This run uses the IHP SG13G2 PDK with a modified .lib file. The gates' delay, capacitance and power values were changed, so the results differ from those of the original IHP SG13G2. The other PDK files (.lef, .gds, wire RC) are unchanged.

$ cat src/rtl/alu_arbiter_if.sv
// alu_arbiter_if
//   Groups every handshake and ALU bus signal of alu_arbiter.
//   slave  : the arbiter side (takes requests, drives responses and the ALU).
//   master : the environment side (requesters plus the ALU itself).
//   Signals:
//     reqN_valid/ready/cmd/a/b/sc  request channel of requester N (N=0,1)
//     respN_valid/ready            response channel of requester N
//     resp_rslt/resp_flags         captured result, shared by both responses
//     alu_cmd/inA/inB/sc_i         operands driven to the ALU
//     alu_rslt/sc_o/pari/zero/equal  results returned by the ALU
interface alu_arbiter_if #(
    parameter int DW = 8,
    parameter int CW = 4
);
    logic          req0_valid;
    logic          req0_ready;
    logic [CW-1:0] req0_cmd;
    logic [DW-1:0] req0_a;
    logic [DW-1:0] req0_b;
    logic          req0_sc;
    logic          req1_valid;
    logic          req1_ready;
    logic [CW-1:0] req1_cmd;
    logic [DW-1:0] req1_a;
    logic [DW-1:0] req1_b;
    logic          req1_sc;
    logic          resp0_valid;
    logic          resp0_ready;
    logic          resp1_valid;
    logic          resp1_ready;
    logic [DW-1:0] resp_rslt;
    logic [3:0]    resp_flags;
    logic [CW-1:0] alu_cmd;
    logic [DW-1:0] alu_inA;
    logic [DW-1:0] alu_inB;
    logic          alu_sc_i;
    logic [DW-1:0] alu_rslt;
    logic          alu_sc_o;
    logic          alu_pari;
    logic          alu_zero;
    logic          alu_equal;

    modport slave (
        input  req0_valid, req0_cmd, req0_a, req0_b, req0_sc,
        input  req1_valid, req1_cmd, req1_a, req1_b, req1_sc,
        input  resp0_ready, resp1_ready,
        input  alu_rslt, alu_sc_o, alu_pari, alu_zero, alu_equal,
        output req0_ready, req1_ready, resp0_valid, resp1_valid,
        output resp_rslt, resp_flags,
        output alu_cmd, alu_inA, alu_inB, alu_sc_i
    );

    modport master (
        output req0_valid, req0_cmd, req0_a, req0_b, req0_sc,
        output req1_valid, req1_cmd, req1_a, req1_b, req1_sc,
        output resp0_ready, resp1_ready,
        output alu_rslt, alu_sc_o, alu_pari, alu_zero, alu_equal,
        input  req0_ready, req1_ready, resp0_valid, resp1_valid,
        input  resp_rslt, resp_flags,
        input  alu_cmd, alu_inA, alu_inB, alu_sc_i
    );
endinterface

$ cat src/rtl/alu_arbiter.sv
// alu_arbiter
//   Shares one ALU between two requesters. A granted request is latched into
//   the ALU operand registers, held for EXEC_CYCLES cycles, then the ALU
//   result/flags are captured and returned to the winner. One op in flight.
//   Ports:
//     clk     clock
//     reset   synchronous, active-high reset
//     bus_io  alu_arbiter_if.slave (request, response and ALU buses)
//   Configuration macro:
//     ALU_ARB_FIXED_PRIO_EN  defined: req0 always wins ties (fixed priority).
//                            undefined: round-robin on ties (default).
module alu_arbiter #(
    parameter int DW          = 8,
    parameter int CW          = 4,
    parameter int EXEC_CYCLES = 1
) (
    input  logic         clk,
    input  logic         reset,
    alu_arbiter_if.slave bus_io
);
    typedef enum logic [1:0] {
        ST_IDLE = 2'd0,
        ST_EXEC = 2'd1,
        ST_RESP = 2'd2
    } state_t;

    localparam logic [CW-1:0] NOP_CMD  = {CW{1'b1}};
    localparam logic [3:0]    LAST_CNT = 4'(EXEC_CYCLES - 1);

    state_t        state_q, state_d;
    logic          grant_q, grant_d;
    logic [3:0]    cnt_q, cnt_d;
    logic [CW-1:0] alu_cmd_q, alu_cmd_d;
    logic [DW-1:0] alu_a_q, alu_a_d;
    logic [DW-1:0] alu_b_q, alu_b_d;
    logic          alu_sc_q, alu_sc_d;
    logic [DW-1:0] rslt_q, rslt_d;
    logic [3:0]    flags_q, flags_d;
    logic          resp0_valid_q, resp0_valid_d;
    logic          resp1_valid_q, resp1_valid_d;

    logic          win_s;      // requester that would be granted now
    logic          ready0_s;
    logic          ready1_s;
    logic          accept_s;
    logic          resp_ready_s;

`ifdef ALU_ARB_FIXED_PRIO_EN
    // Fixed priority: req0 wins whenever it is valid, so no grant history is kept.
    always_comb begin
        if (bus_io.req0_valid) begin
            win_s = 1'b0;
        end else begin
            win_s = 1'b1;
        end
    end
`else
    logic last_grant_q;

    // Round-robin grant: on a tie the requester that was not served last wins.
    always_comb begin
        if (bus_io.req0_valid && bus_io.req1_valid) begin
            win_s = ~last_grant_q;
        end else if (bus_io.req0_valid) begin
            win_s = 1'b0;
        end else begin
            win_s = 1'b1;
        end
    end

    // Grant history, updated only when a request is actually accepted.
    always_ff @(posedge clk) begin
        if (reset) begin
            last_grant_q <= 1'b1;
        end else if (accept_s) begin
            last_grant_q <= win_s;
        end else begin
            last_grant_q <= last_grant_q;
        end
    end
`endif

    // Ready is offered only in IDLE and only to the winner; win_s is 1 when
    // nobody is valid, so ready1 still needs req1_valid.
    assign ready0_s     = (state_q == ST_IDLE) && bus_io.req0_valid && !win_s;
    assign ready1_s     = (state_q == ST_IDLE) && bus_io.req1_valid && win_s;
    assign accept_s     = ready0_s || ready1_s;
    // Only the granted requester's consume strobe matters.
    assign resp_ready_s = grant_q ? bus_io.resp1_ready : bus_io.resp0_ready;

    // Next-state and registered-output logic of the IDLE/EXEC/RESP sequencer.
    always_comb begin
        state_d       = state_q;
        grant_d       = grant_q;
        cnt_d         = cnt_q;
        alu_cmd_d     = alu_cmd_q;
        alu_a_d       = alu_a_q;
        alu_b_d       = alu_b_q;
        alu_sc_d      = alu_sc_q;
        rslt_d        = rslt_q;
        flags_d       = flags_q;
        resp0_valid_d = resp0_valid_q;
        resp1_valid_d = resp1_valid_q;
        case (state_q)
            ST_IDLE: begin
                if (accept_s) begin
                    grant_d = win_s;
                    cnt_d   = 4'd0;
                    state_d = ST_EXEC;
                    if (win_s) begin
                        alu_cmd_d = bus_io.req1_cmd;
                        alu_a_d   = bus_io.req1_a;
                        alu_b_d   = bus_io.req1_b;
                        alu_sc_d  = bus_io.req1_sc;
                    end else begin
                        alu_cmd_d = bus_io.req0_cmd;
                        alu_a_d   = bus_io.req0_a;
                        alu_b_d   = bus_io.req0_b;
                        alu_sc_d  = bus_io.req0_sc;
                    end
                end else begin
                    state_d = ST_IDLE;
                end
            end
            ST_EXEC: begin
                if (cnt_q == LAST_CNT) begin
                    // Last hold cycle: sample the ALU and park it on NOP.
                    rslt_d        = bus_io.alu_rslt;
                    flags_d       = {bus_io.alu_sc_o, bus_io.alu_pari,
                                     bus_io.alu_zero, bus_io.alu_equal};
                    alu_cmd_d     = NOP_CMD;
                    alu_a_d       = {DW{1'b0}};
                    alu_b_d       = {DW{1'b0}};
                    alu_sc_d      = 1'b0;
                    cnt_d         = 4'd0;
                    resp0_valid_d = ~grant_q;
                    resp1_valid_d = grant_q;
                    state_d       = ST_RESP;
                end else begin
                    cnt_d = cnt_q + 4'd1;
                end
            end
            ST_RESP: begin
                if (resp_ready_s) begin
                    resp0_valid_d = 1'b0;
                    resp1_valid_d = 1'b0;
                    state_d       = ST_IDLE;
                end else begin
                    state_d = ST_RESP;
                end
            end
            default: begin
                state_d       = ST_IDLE;
                cnt_d         = 4'd0;
                alu_cmd_d     = NOP_CMD;
                alu_a_d       = {DW{1'b0}};
                alu_b_d       = {DW{1'b0}};
                alu_sc_d      = 1'b0;
                resp0_valid_d = 1'b0;
                resp1_valid_d = 1'b0;
            end
        endcase
    end

    // State and output registers; reset abandons any in-flight operation.
    always_ff @(posedge clk) begin
        if (reset) begin
            state_q       <= ST_IDLE;
            grant_q       <= 1'b0;
            cnt_q         <= 4'd0;
            alu_cmd_q     <= NOP_CMD;
            alu_a_q       <= {DW{1'b0}};
            alu_b_q       <= {DW{1'b0}};
            alu_sc_q      <= 1'b0;
            rslt_q        <= {DW{1'b0}};
            flags_q       <= 4'd0;
            resp0_valid_q <= 1'b0;
            resp1_valid_q <= 1'b0;
        end else begin
            state_q       <= state_d;
            grant_q       <= grant_d;
            cnt_q         <= cnt_d;
            alu_cmd_q     <= alu_cmd_d;
            alu_a_q       <= alu_a_d;
            alu_b_q       <= alu_b_d;
            alu_sc_q      <= alu_sc_d;
            rslt_q        <= rslt_d;
            flags_q       <= flags_d;
            resp0_valid_q <= resp0_valid_d;
            resp1_valid_q <= resp1_valid_d;
        end
    end

    assign bus_io.req0_ready  = ready0_s;
    assign bus_io.req1_ready  = ready1_s;
    assign bus_io.resp0_valid = resp0_valid_q;
    assign bus_io.resp1_valid = resp1_valid_q;
    assign bus_io.resp_rslt   = rslt_q;
    assign bus_io.resp_flags  = flags_q;
    assign bus_io.alu_cmd     = alu_cmd_q;
    assign bus_io.alu_inA     = alu_a_q;
    assign bus_io.alu_inB     = alu_b_q;
    assign bus_io.alu_sc_i    = alu_sc_q;
endmodule

$ cat src/flat_wrapper.sv
// flat-port wrapper written by rule: the top's interface ports become plain ports
module alu_arbiter_flat 
#(
    parameter int DW          = 8,
    parameter int CW          = 4,
    parameter int EXEC_CYCLES = 1
)
  (clk, reset, bus_io_req0_valid, bus_io_req0_cmd, bus_io_req0_a, bus_io_req0_b, bus_io_req0_sc, bus_io_req1_valid, bus_io_req1_cmd, bus_io_req1_a, bus_io_req1_b, bus_io_req1_sc, bus_io_resp0_ready, bus_io_resp1_ready, bus_io_alu_rslt, bus_io_alu_sc_o, bus_io_alu_pari, bus_io_alu_zero, bus_io_alu_equal, bus_io_req0_ready, bus_io_req1_ready, bus_io_resp0_valid, bus_io_resp1_valid, bus_io_resp_rslt, bus_io_resp_flags, bus_io_alu_cmd, bus_io_alu_inA, bus_io_alu_inB, bus_io_alu_sc_i);
  alu_arbiter_if #(.DW(DW), .CW(CW)) bus_io_i ();
  input  logic clk;
  input  logic reset;
  input wire logic [$bits(bus_io_i.req0_valid)-1:0] bus_io_req0_valid;
  input wire logic [$bits(bus_io_i.req0_cmd)-1:0] bus_io_req0_cmd;
  input wire logic [$bits(bus_io_i.req0_a)-1:0] bus_io_req0_a;
  input wire logic [$bits(bus_io_i.req0_b)-1:0] bus_io_req0_b;
  input wire logic [$bits(bus_io_i.req0_sc)-1:0] bus_io_req0_sc;
  input wire logic [$bits(bus_io_i.req1_valid)-1:0] bus_io_req1_valid;
  input wire logic [$bits(bus_io_i.req1_cmd)-1:0] bus_io_req1_cmd;
  input wire logic [$bits(bus_io_i.req1_a)-1:0] bus_io_req1_a;
  input wire logic [$bits(bus_io_i.req1_b)-1:0] bus_io_req1_b;
  input wire logic [$bits(bus_io_i.req1_sc)-1:0] bus_io_req1_sc;
  input wire logic [$bits(bus_io_i.resp0_ready)-1:0] bus_io_resp0_ready;
  input wire logic [$bits(bus_io_i.resp1_ready)-1:0] bus_io_resp1_ready;
  input wire logic [$bits(bus_io_i.alu_rslt)-1:0] bus_io_alu_rslt;
  input wire logic [$bits(bus_io_i.alu_sc_o)-1:0] bus_io_alu_sc_o;
  input wire logic [$bits(bus_io_i.alu_pari)-1:0] bus_io_alu_pari;
  input wire logic [$bits(bus_io_i.alu_zero)-1:0] bus_io_alu_zero;
  input wire logic [$bits(bus_io_i.alu_equal)-1:0] bus_io_alu_equal;
  output wire logic [$bits(bus_io_i.req0_ready)-1:0] bus_io_req0_ready;
  output wire logic [$bits(bus_io_i.req1_ready)-1:0] bus_io_req1_ready;
  output wire logic [$bits(bus_io_i.resp0_valid)-1:0] bus_io_resp0_valid;
  output wire logic [$bits(bus_io_i.resp1_valid)-1:0] bus_io_resp1_valid;
  output wire logic [$bits(bus_io_i.resp_rslt)-1:0] bus_io_resp_rslt;
  output wire logic [$bits(bus_io_i.resp_flags)-1:0] bus_io_resp_flags;
  output wire logic [$bits(bus_io_i.alu_cmd)-1:0] bus_io_alu_cmd;
  output wire logic [$bits(bus_io_i.alu_inA)-1:0] bus_io_alu_inA;
  output wire logic [$bits(bus_io_i.alu_inB)-1:0] bus_io_alu_inB;
  output wire logic [$bits(bus_io_i.alu_sc_i)-1:0] bus_io_alu_sc_i;
  assign bus_io_i.req0_valid = bus_io_req0_valid;
  assign bus_io_i.req0_cmd = bus_io_req0_cmd;
  assign bus_io_i.req0_a = bus_io_req0_a;
  assign bus_io_i.req0_b = bus_io_req0_b;
  assign bus_io_i.req0_sc = bus_io_req0_sc;
  assign bus_io_i.req1_valid = bus_io_req1_valid;
  assign bus_io_i.req1_cmd = bus_io_req1_cmd;
  assign bus_io_i.req1_a = bus_io_req1_a;
  assign bus_io_i.req1_b = bus_io_req1_b;
  assign bus_io_i.req1_sc = bus_io_req1_sc;
  assign bus_io_i.resp0_ready = bus_io_resp0_ready;
  assign bus_io_i.resp1_ready = bus_io_resp1_ready;
  assign bus_io_i.alu_rslt = bus_io_alu_rslt;
  assign bus_io_i.alu_sc_o = bus_io_alu_sc_o;
  assign bus_io_i.alu_pari = bus_io_alu_pari;
  assign bus_io_i.alu_zero = bus_io_alu_zero;
  assign bus_io_i.alu_equal = bus_io_alu_equal;
  assign bus_io_req0_ready = bus_io_i.req0_ready;
  assign bus_io_req1_ready = bus_io_i.req1_ready;
  assign bus_io_resp0_valid = bus_io_i.resp0_valid;
  assign bus_io_resp1_valid = bus_io_i.resp1_valid;
  assign bus_io_resp_rslt = bus_io_i.resp_rslt;
  assign bus_io_resp_flags = bus_io_i.resp_flags;
  assign bus_io_alu_cmd = bus_io_i.alu_cmd;
  assign bus_io_alu_inA = bus_io_i.alu_inA;
  assign bus_io_alu_inB = bus_io_i.alu_inB;
  assign bus_io_alu_sc_i = bus_io_i.alu_sc_i;
  alu_arbiter #(.DW(DW), .CW(CW), .EXEC_CYCLES(EXEC_CYCLES)) u_core (.clk(clk), .reset(reset), .bus_io(bus_io_i));
endmodule
$ cat config.mk
export PLATFORM = ihp-sg13g2
export DESIGN_NAME = alu_arbiter_flat
export DESIGN_NICKNAME = d
export VERILOG_FILES = /design/src/rtl/alu_arbiter_if.sv /design/src/rtl/alu_arbiter.sv /design/src/flat_wrapper.sv
export SDC_FILE = /design/constraint.sdc
export NUM_CORES = 1
export LEC_CHECK = 0
export BUFFER_PORTS_ARGS = -buffer_cell sg13g2_buf_2
export CAP_MARGIN = 25
export CORE_ASPECT_RATIO = 0.6
export CORE_MARGIN = 18
export CORE_UTILIZATION = 51
export CTS_CLUSTER_DIAMETER = 80
export DETAILED_ROUTE_END_ITERATION = 6
export HOLD_SLACK_MARGIN = 0.03
export LIB_FILES = /design/modified/sg13g2_stdcell_typ_1p20V_25C.lib
export PLACE_DENSITY = 0.82
export SETUP_SLACK_MARGIN = 0.3
export SYNTH_ARGS = -nofsm -noshare
export SYNTH_HDL_FRONTEND = slang
export SYNTH_SLANG_ARGS = --single-unit
$ cat constraint.sdc
create_clock -name clk -period 1.02 [get_ports clk]
set_input_delay 0.204 -clock clk [delete_from_list [all_inputs] [get_ports clk]]
set_output_delay 0.204 -clock clk [all_outputs]
set_load 0.02 [all_outputs]
$ cat ihp-sg13g2_excerpts/config.mk
# Some lines of ihp-sg13g2/config.mk
# The design's config.mk overrides what is set with ?=.
export DONT_USE_CELLS += \
sg13g2_lgcp_1 \
sg13g2_sighold \
sg13g2_slgcp_1 \
sg13g2_dfrbp_2
export MIN_ROUTING_LAYER    ?= Metal2
export MAX_ROUTING_LAYER    ?= Metal5
$ cat ihp-sg13g2_excerpts/tech.lef
# Some lines of ihp-sg13g2/lef/sg13g2_tech.lef
LAYER Metal2
  TYPE ROUTING ;
  DIRECTION VERTICAL ;
  PITCH 0.48 ;
  WIDTH 0.20 ;
END Metal2
LAYER Metal3
  TYPE ROUTING ;
  DIRECTION HORIZONTAL ;
  PITCH 0.42 ;
  WIDTH 0.20 ;
END Metal3
LAYER Metal4
  TYPE ROUTING ;
  DIRECTION VERTICAL ;
  PITCH 0.48 ;
  WIDTH 0.20 ;
END Metal4
LAYER Metal5
  TYPE ROUTING ;
  DIRECTION HORIZONTAL ;
  PITCH 0.42 ;
  WIDTH 0.20 ;
END Metal5
# Some lines of ihp-sg13g2/lef/sg13g2_stdcell.lef
SITE CoreSite
  CLASS CORE ;
  SIZE 0.48 BY 3.78 ;
END CoreSite
$ cat ihp-sg13g2_excerpts/setRC.tcl
# Some lines of ihp-sg13g2/setRC.tcl
# Resistance in kohm and capacitance in pF, per um of wire. Final timing uses extracted values instead.
set_layer_rc -layer Metal2 -resistance 2.53519E-03 -capacitance 1.69121E-04
set_layer_rc -layer Metal3 -resistance 1.54329E-03 -capacitance 1.82832E-04
set_layer_rc -layer Metal4 -resistance 6.31424E-04 -capacitance 1.66454E-04
set_layer_rc -layer Metal5 -resistance 6.84051E-04 -capacitance 8.57431E-05
set_wire_rc -signal -resistance 2.07259E-03 -capacitance 1.73072E-04
set_wire_rc -clock -resistance 2.48603E-03 -capacitance 1.44812E-04
$ cat ihp-sg13g2_excerpts/modified/cells.lib
/* Modified .lib (not the original IHP SG13G2 values) */
/* Excerpt of the modified library that the flow read. It holds, for a selection of cell families,
   the type with the most total area after synthesis. Some cells of the worst setup path after
   synthesis are included. Some of that path's arcs have their delay table, with only the index
   points near the path's slews and loads. The other tables are samples, cut to their first index
   points. Everything else is left out. */
/* /design/modified/sg13g2_stdcell_typ_1p20V_25C.lib (modified) */
library (sg13g2_stdcell_typ_1p20V_25C) {
  delay_model : table_lookup;
  capacitive_load_unit (1,pf);
  leakage_power_unit : "1pW";
  time_unit : "1ns";
  voltage_unit : "1V";
  input_threshold_pct_fall : 50;
  input_threshold_pct_rise : 50;
  nom_voltage : 1.2;
  output_threshold_pct_fall : 50;
  output_threshold_pct_rise : 50;
  slew_lower_threshold_pct_fall : 20;
  slew_lower_threshold_pct_rise : 20;
  slew_upper_threshold_pct_fall : 80;
  slew_upper_threshold_pct_rise : 80;
  power_lut_template (POWER_7x7ds1) {
    variable_1 : input_transition_time;
    variable_2 : total_output_net_capacitance;
  }
  lu_table_template (TIMING_DELAY_7x7ds1) {
    variable_1 : input_net_transition;
    variable_2 : total_output_net_capacitance;
  }
  power_lut_template (passive_POWER_7x1ds1) {
    variable_1 : input_transition_time;
  }
  cell (sg13g2_a221oi_1) {
    area : 14.5152;
    cell_leakage_power : 142.07;
    pin (Y) {
      direction : "output";
      function : "!((A1*A2)+(B1*B2)+C1)";
      max_capacitance : 0.3;
      timing () {
        related_pin : "A1";
        timing_sense : negative_unate;
        timing_type : combinational;
        cell_rise (TIMING_DELAY_7x7ds1) {
          index_1 ("0.0186, 0.0966");
          index_2 ("0.001, 0.0234");
          values ( \
            "0.074753, 0.215145", \
            "0.0945959, 0.23646" \
          );
        }
      }
    }
    pin (A1) {
      direction : "input";
      capacitance : 0.00376752;
    }
    pin (A2) {
      direction : "input";
      capacitance : 0.00381314;
    }
    pin (B1) {
      direction : "input";
      capacitance : 0.00371415;
    }
    pin (B2) {
      direction : "input";
      capacitance : 0.00383615;
    }
    pin (C1) {
      direction : "input";
      capacitance : 0.00362699;
    }
  }
  cell (sg13g2_and3_1) {
    area : 12.7008;
    cell_leakage_power : 80.6641;
    pin (X) {
      direction : "output";
      function : "(A*B*C)";
      max_capacitance : 0.3;
      timing () {
        related_pin : "A";
        timing_sense : positive_unate;
        timing_type : combinational;
        cell_rise (TIMING_DELAY_7x7ds1) {
          index_1 ("0.0186, 0.0966");
          index_2 ("0.001, 0.0234");
          values ( \
            "0.0575363, 0.105925", \
            "0.077888, 0.126604" \
          );
        }
      }
    }
    pin (A) {
      direction : "input";
      capacitance : 0.00248501;
    }
    pin (B) {
      direction : "input";
      capacitance : 0.00246412;
    }
    pin (C) {
      direction : "input";
      capacitance : 0.00247203;
    }
  }
  cell (sg13g2_buf_1) {
    area : 7.2576;
    cell_leakage_power : 58.468;
    pin (X) {
      direction : "output";
      function : "A";
      max_capacitance : 0.3;
      timing () {
        related_pin : "A";
        timing_sense : positive_unate;
        timing_type : combinational;
        cell_rise (TIMING_DELAY_7x7ds1) {
          index_1 ("0.0186, 0.0966, 0.174");
          index_2 ("0.0234, 0.039");
          values ( \
            "0.0784142, 0.108046", \
            "0.101475, 0.131155", \
            "0.11613, 0.145753" \
          );
        }
        cell_fall (TIMING_DELAY_7x7ds1) {
          index_1 ("0.0186, 0.0966");
          index_2 ("0.0234, 0.039, 0.0648");
          values ( \
            "0.0733659, 0.0970863, 0.136114", \
            "0.0966525, 0.120418, 0.159477" \
          );
        }
      }
    }
    pin (A) {
      direction : "input";
      capacitance : 0.00237656;
    }
  }
  cell (sg13g2_dfrbpq_1) {
    area : 48.9888;
    cell_leakage_power : 311.415;
    pin (Q) {
      direction : "output";
      function : "IQ";
      max_capacitance : 0.3;
      timing () {
        related_pin : "CLK";
        timing_sense : non_unate;
        timing_type : rising_edge;
        cell_rise (TIMING_DELAY_7x7ds1) {
          index_1 ("0.0186, 0.0966");
          index_2 ("0.001, 0.0234");
          values ( \
            "0.12505, 0.177245", \
            "0.155106, 0.207762" \
          );
        }
      }
    }
    pin (CLK) {
      direction : "input";
      capacitance : 0.00252041;
      internal_power () {
        rise_power (passive_POWER_7x1ds1) {
          index_1 ("0.0186, 0.0966, 0.174");
          values ( \
            "0.00718042, 0.00692933, 0.00694648" \
          );
        }
      }
    }
    pin (D) {
      direction : "input";
      capacitance : 0.00129185;
    }
    pin (RESET_B) {
      direction : "input";
      capacitance : 0.00462886;
    }
    ff (IQ,IQN) {
      clear : "RESET_B'";
      clocked_on : "CLK";
      next_state : "D";
    }
  }
  cell (sg13g2_inv_1) {
    area : 5.4432;
    cell_leakage_power : 32.7617;
    pin (Y) {
      direction : "output";
      function : "!(A)";
      max_capacitance : 0.3;
      timing () {
        related_pin : "A";
        timing_sense : negative_unate;
        timing_type : combinational;
        cell_rise (TIMING_DELAY_7x7ds1) {
          index_1 ("0.0186, 0.0966");
          index_2 ("0.001, 0.0234");
          values ( \
            "0.0213873, 0.0882928", \
            "0.0414267, 0.132474" \
          );
        }
      }
    }
    pin (A) {
      direction : "input";
      capacitance : 0.00263805;
    }
  }
  cell (sg13g2_mux2_1) {
    area : 18.144;
    cell_leakage_power : 226.632;
    pin (X) {
      direction : "output";
      function : "(!S*A0)+(S*A1)";
      max_capacitance : 0.3;
      timing () {
        related_pin : "A0";
        timing_sense : positive_unate;
        timing_type : combinational;
        cell_rise (TIMING_DELAY_7x7ds1) {
          index_1 ("0.0186, 0.0966");
          index_2 ("0.001, 0.0234");
          values ( \
            "0.068431, 0.1296", \
            "0.0991918, 0.160649" \
          );
        }
      }
      internal_power () {
        related_pin : "S";
        rise_power (POWER_7x7ds1) {
          index_1 ("0.0186, 0.0966, 0.174");
          index_2 ("0.001, 0.0234");
          values ( \
            "0.00835063, 0.00870078", \
            "0.0082666, 0.00859899", \
            "0.00823789, 0.00850515" \
          );
        }
      }
    }
    pin (A0) {
      direction : "input";
      capacitance : 0.00286397;
    }
    pin (A1) {
      direction : "input";
      capacitance : 0.00297115;
    }
    pin (S) {
      direction : "input";
      capacitance : 0.00520182;
    }
  }
  cell (sg13g2_nand2_1) {
    area : 7.2576;
    cell_leakage_power : 39.8103;
    pin (Y) {
      direction : "output";
      function : "!(A*B)";
      max_capacitance : 0.3;
      timing () {
        related_pin : "B";
        timing_sense : negative_unate;
        timing_type : combinational;
        cell_fall (TIMING_DELAY_7x7ds1) {
          index_1 ("0.0186, 0.0966, 0.174");
          index_2 ("0.001, 0.0234");
          values ( \
            "0.024192, 0.0884407", \
            "0.0411891, 0.113891", \
            "0.0510401, 0.135488" \
          );
        }
      }
    }
    pin (A) {
      direction : "input";
      capacitance : 0.00378057;
    }
    pin (B) {
      direction : "input";
      capacitance : 0.00390134;
    }
  }
  cell (sg13g2_nand2b_1) {
    area : 9.072;
    pin (Y) {
      direction : "output";
      function : "!(!A_N*B)";
      max_capacitance : 0.3;
      timing () {
        related_pin : "B";
        timing_sense : negative_unate;
        timing_type : combinational;
        cell_rise (TIMING_DELAY_7x7ds1) {
          index_1 ("0.0186, 0.0966");
          index_2 ("0.001, 0.0234");
          values ( \
            "0.0180481, 0.0624362", \
            "0.036114, 0.0923413" \
          );
        }
      }
    }
    pin (A_N) {
      direction : "input";
      capacitance : 0.00293726;
    }
    pin (B) {
      direction : "input";
      capacitance : 0.00396323;
    }
  }
  cell (sg13g2_nor2b_1) {
    area : 9.072;
    cell_leakage_power : 65.129;
    pin (Y) {
      direction : "output";
      function : "!(A+!B_N)";
      max_capacitance : 0.3;
      timing () {
        related_pin : "A";
        timing_sense : negative_unate;
        timing_type : combinational;
        cell_rise (TIMING_DELAY_7x7ds1) {
          index_1 ("0.0186, 0.0966");
          index_2 ("0.0234, 0.039, 0.0648");
          values ( \
            "0.151279, 0.23243, 0.365947", \
            "0.183024, 0.264279, 0.398302" \
          );
        }
      }
      internal_power () {
        related_pin : "B_N";
        rise_power (POWER_7x7ds1) {
          index_1 ("0.0186, 0.0966");
          index_2 ("0.001, 0.0234, 0.039");
          values ( \
            "0.00222658, 0.00231193, 0.00230584", \
            "0.00217574, 0.00228499, 0.0023328" \
          );
        }
      }
    }
    pin (A) {
      direction : "input";
      capacitance : 0.00371282;
    }
    pin (B_N) {
      direction : "input";
      capacitance : 0.00287773;
    }
  }
  cell (sg13g2_o21ai_1) {
    area : 9.072;
    cell_leakage_power : 101.312;
    pin (Y) {
      direction : "output";
      function : "!((A1+A2)*B1)";
      max_capacitance : 0.3;
      timing () {
        related_pin : "A1";
        timing_sense : negative_unate;
        timing_type : combinational;
        cell_rise (TIMING_DELAY_7x7ds1) {
          index_1 ("0.0186, 0.0966");
          index_2 ("0.001, 0.0234, 0.039");
          values ( \
            "0.070852, 0.237045, 0.350843", \
            "0.101069, 0.271394, 0.385492" \
          );
        }
      }
    }
    pin (A1) {
      direction : "input";
      capacitance : 0.00310183;
    }
    pin (A2) {
      direction : "input";
      capacitance : 0.00307335;
    }
    pin (B1) {
      direction : "input";
      capacitance : 0.00295286;
    }
  }
  cell (sg13g2_or2_1) {
    area : 9.072;
    cell_leakage_power : 73.5328;
    pin (X) {
      direction : "output";
      function : "(A+B)";
      max_capacitance : 0.3;
      timing () {
        related_pin : "A";
        timing_sense : positive_unate;
        timing_type : combinational;
        cell_rise (TIMING_DELAY_7x7ds1) {
          index_1 ("0.0186, 0.0966");
          index_2 ("0.001, 0.0234");
          values ( \
            "0.0603124, 0.130905", \
            "0.100078, 0.17123" \
          );
        }
      }
    }
    pin (A) {
      direction : "input";
      capacitance : 0.00269094;
    }
    pin (B) {
      direction : "input";
      capacitance : 0.00250386;
    }
  }
  cell (sg13g2_tiehi) {
    area : 7.2576;
    cell_leakage_power : 50.5175;
    pin (L_HI) {
      direction : "output";
      function : "1";
    }
  }
  cell (sg13g2_xnor2_1) {
    area : 14.5152;
    cell_leakage_power : 177.238;
    pin (Y) {
      direction : "output";
      function : "!(A^B)";
      max_capacitance : 0.3;
      timing () {
        related_pin : "A";
        timing_sense : non_unate;
        timing_type : combinational;
        cell_rise (TIMING_DELAY_7x7ds1) {
          index_1 ("0.0186, 0.0966, 0.174");
          index_2 ("0.001, 0.0234, 0.039");
          values ( \
            "0.0435169, 0.149132, 0.221078", \
            "0.0655502, 0.174866, 0.247103", \
            "0.0792378, 0.197094, 0.269954" \
          );
        }
      }
    }
    pin (A) {
      direction : "input";
      capacitance : 0.00601532;
    }
    pin (B) {
      direction : "input";
      capacitance : 0.00544449;
    }
  }
}
# results with the modified .lib
---- Cells and area after synthesis, for the excerpt's cell types ----
instances and area
  cell              number  area of all instances (µm²)
  dfrbpq_1          43      2106.5
  mux2_1            21      381.0
  nor2b_1           37      335.7
  a221oi_1          17      246.8
  nand2_1           32      232.2
  inv_1             19      103.4
  buf_1             12      87.1
  o21ai_1           8       72.6
  or2_1             5       45.4
  nand2b_1          3       27.2
  and3_1            2       25.4
  xnor2_1           1       14.5
  tiehi             1       7.3
  other types (18)  54      576.9
  all cells         255     4262.0

---- Slew, load and delay along the worst setup path after synthesis ----
No wires, ideal clock.
start of the path
  path kind ............................... input port to output port
  input arrival ........................... 0.2040 ns
arcs
  cell      pins  transitions  slew at the input (ns)  output load (pF)  cell delay (ns)
  nand2b_1  B->Y  fall->rise   0.0000                  0.0024            0.0164
  buf_1     A->X  rise->rise   0.0164                  0.0339            0.0977
  nand2_1   B->Y  rise->fall   0.0992                  0.0160            0.0903
  buf_1     A->X  fall->fall   0.0729                  0.0351            0.1074
  nor2b_1   A->Y  fall->rise   0.0782                  0.0238            0.1777
end of the path
  arrival time ............................ 0.6934 ns
  required time ........................... 0.8160 ns
  slack ................................... 0.1226 ns

# results with the modified .lib
==> results.md <==
* Status: finished, final reports clean
* CTS tree: done
* Average cell area after synthesis at 16.7 um2
* Quantity of I/O buffers inserted on ports at 96
* Reported leakage power at 119 nW
* Maximum clock rate at 1190 MHz
* Area growth from synthesis to final layout at 43.6%
* RSZ-0062 raised after global routing: true
* Sum of negative setup slack at 0 ns
* CTS Buf Count at 9
* Worst-path fanout max at 4
* Metal3 Routed Length at 4880 um
* Startpoint types: flip-flop
* Minimum hold slack at 0.174 ns
* Die width at 154 um
* Hold bufs inserted after CTS at 0
* Number of standard cells after synthesis at 255
* Synth Register Bits at 43
* Maximum number of pins on one net before global-route repair at 9
* Worst slew pin tran at 0.266 ns
* Worst hold path type: in2reg
* Type of the worst setup path: reg2reg
* Pwr Density at 520 nW/um2
* Post-Syn Area at 4260 um2
* WL Metal4 at 749 um
* Number of tap cells added at floorplan at 0
* First-pass iteration count of the detailed router at 4
* Final Max Tran Viols at 0
* Worst skew pair latency at 0.15 ns
* Count of max-cap constraint violations at 0
* Number of antenna-violating nets in the routed design at 0
* Number of antenna violations at the first check in global routing at 0
* Count of vias placed by the detailed router at 2387
* Share of final-layout standard cells stronger than drive strength 1 at 0.372
* Die outline height at 107 um
* Cell Rows at 18
* Initial standard-cell utilization of the core at 0.533
* Clock tree sinks at 43
* Number of different library cells in the post-synthesis netlist at 31
* Highest-count cells in the layout ignoring fill and taps: 104 x buf_2, 43 x tiehi, 38 x buf_1, 36 x dfrbpq_1, 35 x nor2b_1
* Clock skew at 0.00343 ns
* Share of Yosys cell area claimed by the top area cell type at 0.494
* Cell type with the highest aggregate area in the netlist: dfrbpq_1
* Max Buffers Root-to-Sink at 2
* Worst Setup Slack post-DPL at 0.0735 ns
* Signal arrival time at the worst endpoint at 0.90 ns
* Final wirelength at 11200 um
* Top Ports at 97
* Buffer cell driving the clock tree root: buf_4
* Worst-case headroom to the max-slew limit at 0.894
* Instance count along the most critical hold path at 3
* Peak VDD IR at 5960 uV
* Number of nets at the end of the flow at 501
* Number of global-route vias before repair at 2433
* Core Area at 8000 um2
* Post-detailed-route via-to-cell ratio at 5.38
* Filler Cells Inserted at 357
* Number of hold violations in the final report at 0
* Required time reported for the critical path endpoint at 1.07 ns
* Final worst setup slack at 0.178 ns
* Full die area at 16500 um2
* Metal2 Routed Length at 5560 um
* Yosys warns at 1
* Slowest cell delay on critical path at 0.24 ns
* Logic depth of the worst path, buffers included at 4
* Largest delay share family, worst path: simple AND/OR/NAND/NOR gates
* Routed length per instance at 25.2 um
* Portion of the post-synthesis area used by sequential elements at 0.494
* Finished Core Util at 0.765
* Buf+Inv Stages, Crit Path at 0
* Global Route Usage Sum at 0.0876
* Count of endpoints failing setup in the final report at 0
* Synth top area cells: dfrbpq_1 49%, mux2_1 8.9%, nor2b_1 7.9%
* Worst-path clk slew at 0.03 ns
* Commonest non-fill, non-tap cell in the layout: buf_2
* FF-to-FF path depth at 4
* Final HPWL DP at 8220 um
* Crit path capture type: flip-flop
* Max stage delay cell, worst path: nor3_1
* Congestion Overflow GR at 0
* Number of max-fanout violations in the final report at 0
* Antenna diode count at 0
* H-tree depth at 3
* Overall power at 3.18 mW
* Post-layout minimum cycle time at 0.842 ns
* Final worst path period share at 0.825
* Initial drt markers at 111
* Global placer's final weighted congestion at 0.537
* DRC errors left at 0
* Minimum setup slack among reg-to-reg paths at 0.18 ns
* First-pass GRT wire length at 16000 um
* Crit path cell chain: nor3_1 > o21ai_1 > a21o_1 > mux2_1
==> routing by layer <==
| metal | global-route usage | vias up | part of all wire |
|---|---|---|---|
| Metal3 | 0.145 | 106 | 0.44 |
| Metal1 | - | 1227 | - |
| Metal5 | 0 | - | 0 |
| Metal4 | 0 | 0 | 0.067 |
| Metal2 | 0.216 | 1054 | 0.50 |
==> worst paths after layout <==
path                            endpoint                        start
min          u_core.bus_io.resp_flags[2]              bus_io_alu_pari
max             u_core.bus_io.alu_cmd[0]            u_core.state_q[0]
min reg2reg  u_core.bus_io.resp_flags[2]  u_core.bus_io.resp_flags[2]
max reg2reg     u_core.bus_io.alu_cmd[0]            u_core.state_q[0]
==> cell type report <==
class                      instances  area [um2]  share of cell area
timing repair buffer             151        1430               0.234
multi-input combinational        174        2000               0.326
clock inverter                     5        27.2             0.00445
clock buffer                       9         131              0.0213
tie                               43         312              0.0510
sequential                        43        2120               0.346
inverter                          19         103              0.0169
==> cells by family after synthesis <==
kind of cell / Yosys count / share of synthesized area
XOR/XNOR: 2 / 0.00681
flip-flops: 43 / 0.494
other: 1 / 0.00170
AO/OA/AOI/OAI: 53 / 0.140
multiplexers: 22 / 0.0941
AND/OR/NAND/NOR: 97 / 0.198
buffers and inverters: 37 / 0.0656
==> sequential cells by signal (all words and copies together) (netlist names), 2 cells and up <==
signal and count:
u_core.bus_io.alu_inA 8, u_core.bus_io.alu_inB 8, u_core.bus_io.resp_rslt 8, u_core.bus_io.alu_cmd 4
u_core.bus_io.resp_flags 4, u_core.cnt_q 4, u_core.state_q 2
==> worst min-delay path, cell delays in order <==
cell	delay, ns
buf_2	0.04
nand2_2	0.02
a21oi_1	0.03
==> cells in the mapped netlist (all sizes together) <==
| master | n |
|---|---|
| buf | 18 |
| nand3 | 1 |
| and2 | 2 |
| or2 | 5 |
| xnor2 | 1 |
| a21o | 4 |
| nand2 | 33 |
| nor4 | 2 |
| nor3 | 3 |
| nor2 | 8 |
| o21ai | 8 |
| xor2 | 1 |
| a221oi | 17 |
| dfrbpq | 43 |
| a21oi | 22 |
| inv | 19 |
| nor2b | 37 |
| or3 | 1 |
| nand2b | 3 |
| and3 | 2 |
| mux2 | 22 |
| tiehi | 1 |
| a22oi | 2 |
==> per-stage QoR <==
step,std cells,area [um2]
floorplan,297,4650
global placement,402,5470
detailed placement,402,5470
CTS,426,5800
global route,444,6120
finish,444,6120
==> report_power, final <==
part / switching [mW] / internal, mW / total (mW)
Sequential: 0.0624 / 1.60 / 1.67
Combinational: 0.469 / 0.367 / 0.835
Clock: 0.375 / 0.304 / 0.679
Total: 0.906 / 2.27 / 3.18
==> timing repair <==
item                                    in CTS  in global routing
resized for setup                           23                 37
setup buffers                               10                 18
cloned                                       0                  0
pin swaps                                    6                 19
endpoints found under the setup margin      39                 39
(Power assumes the default switching activity.)
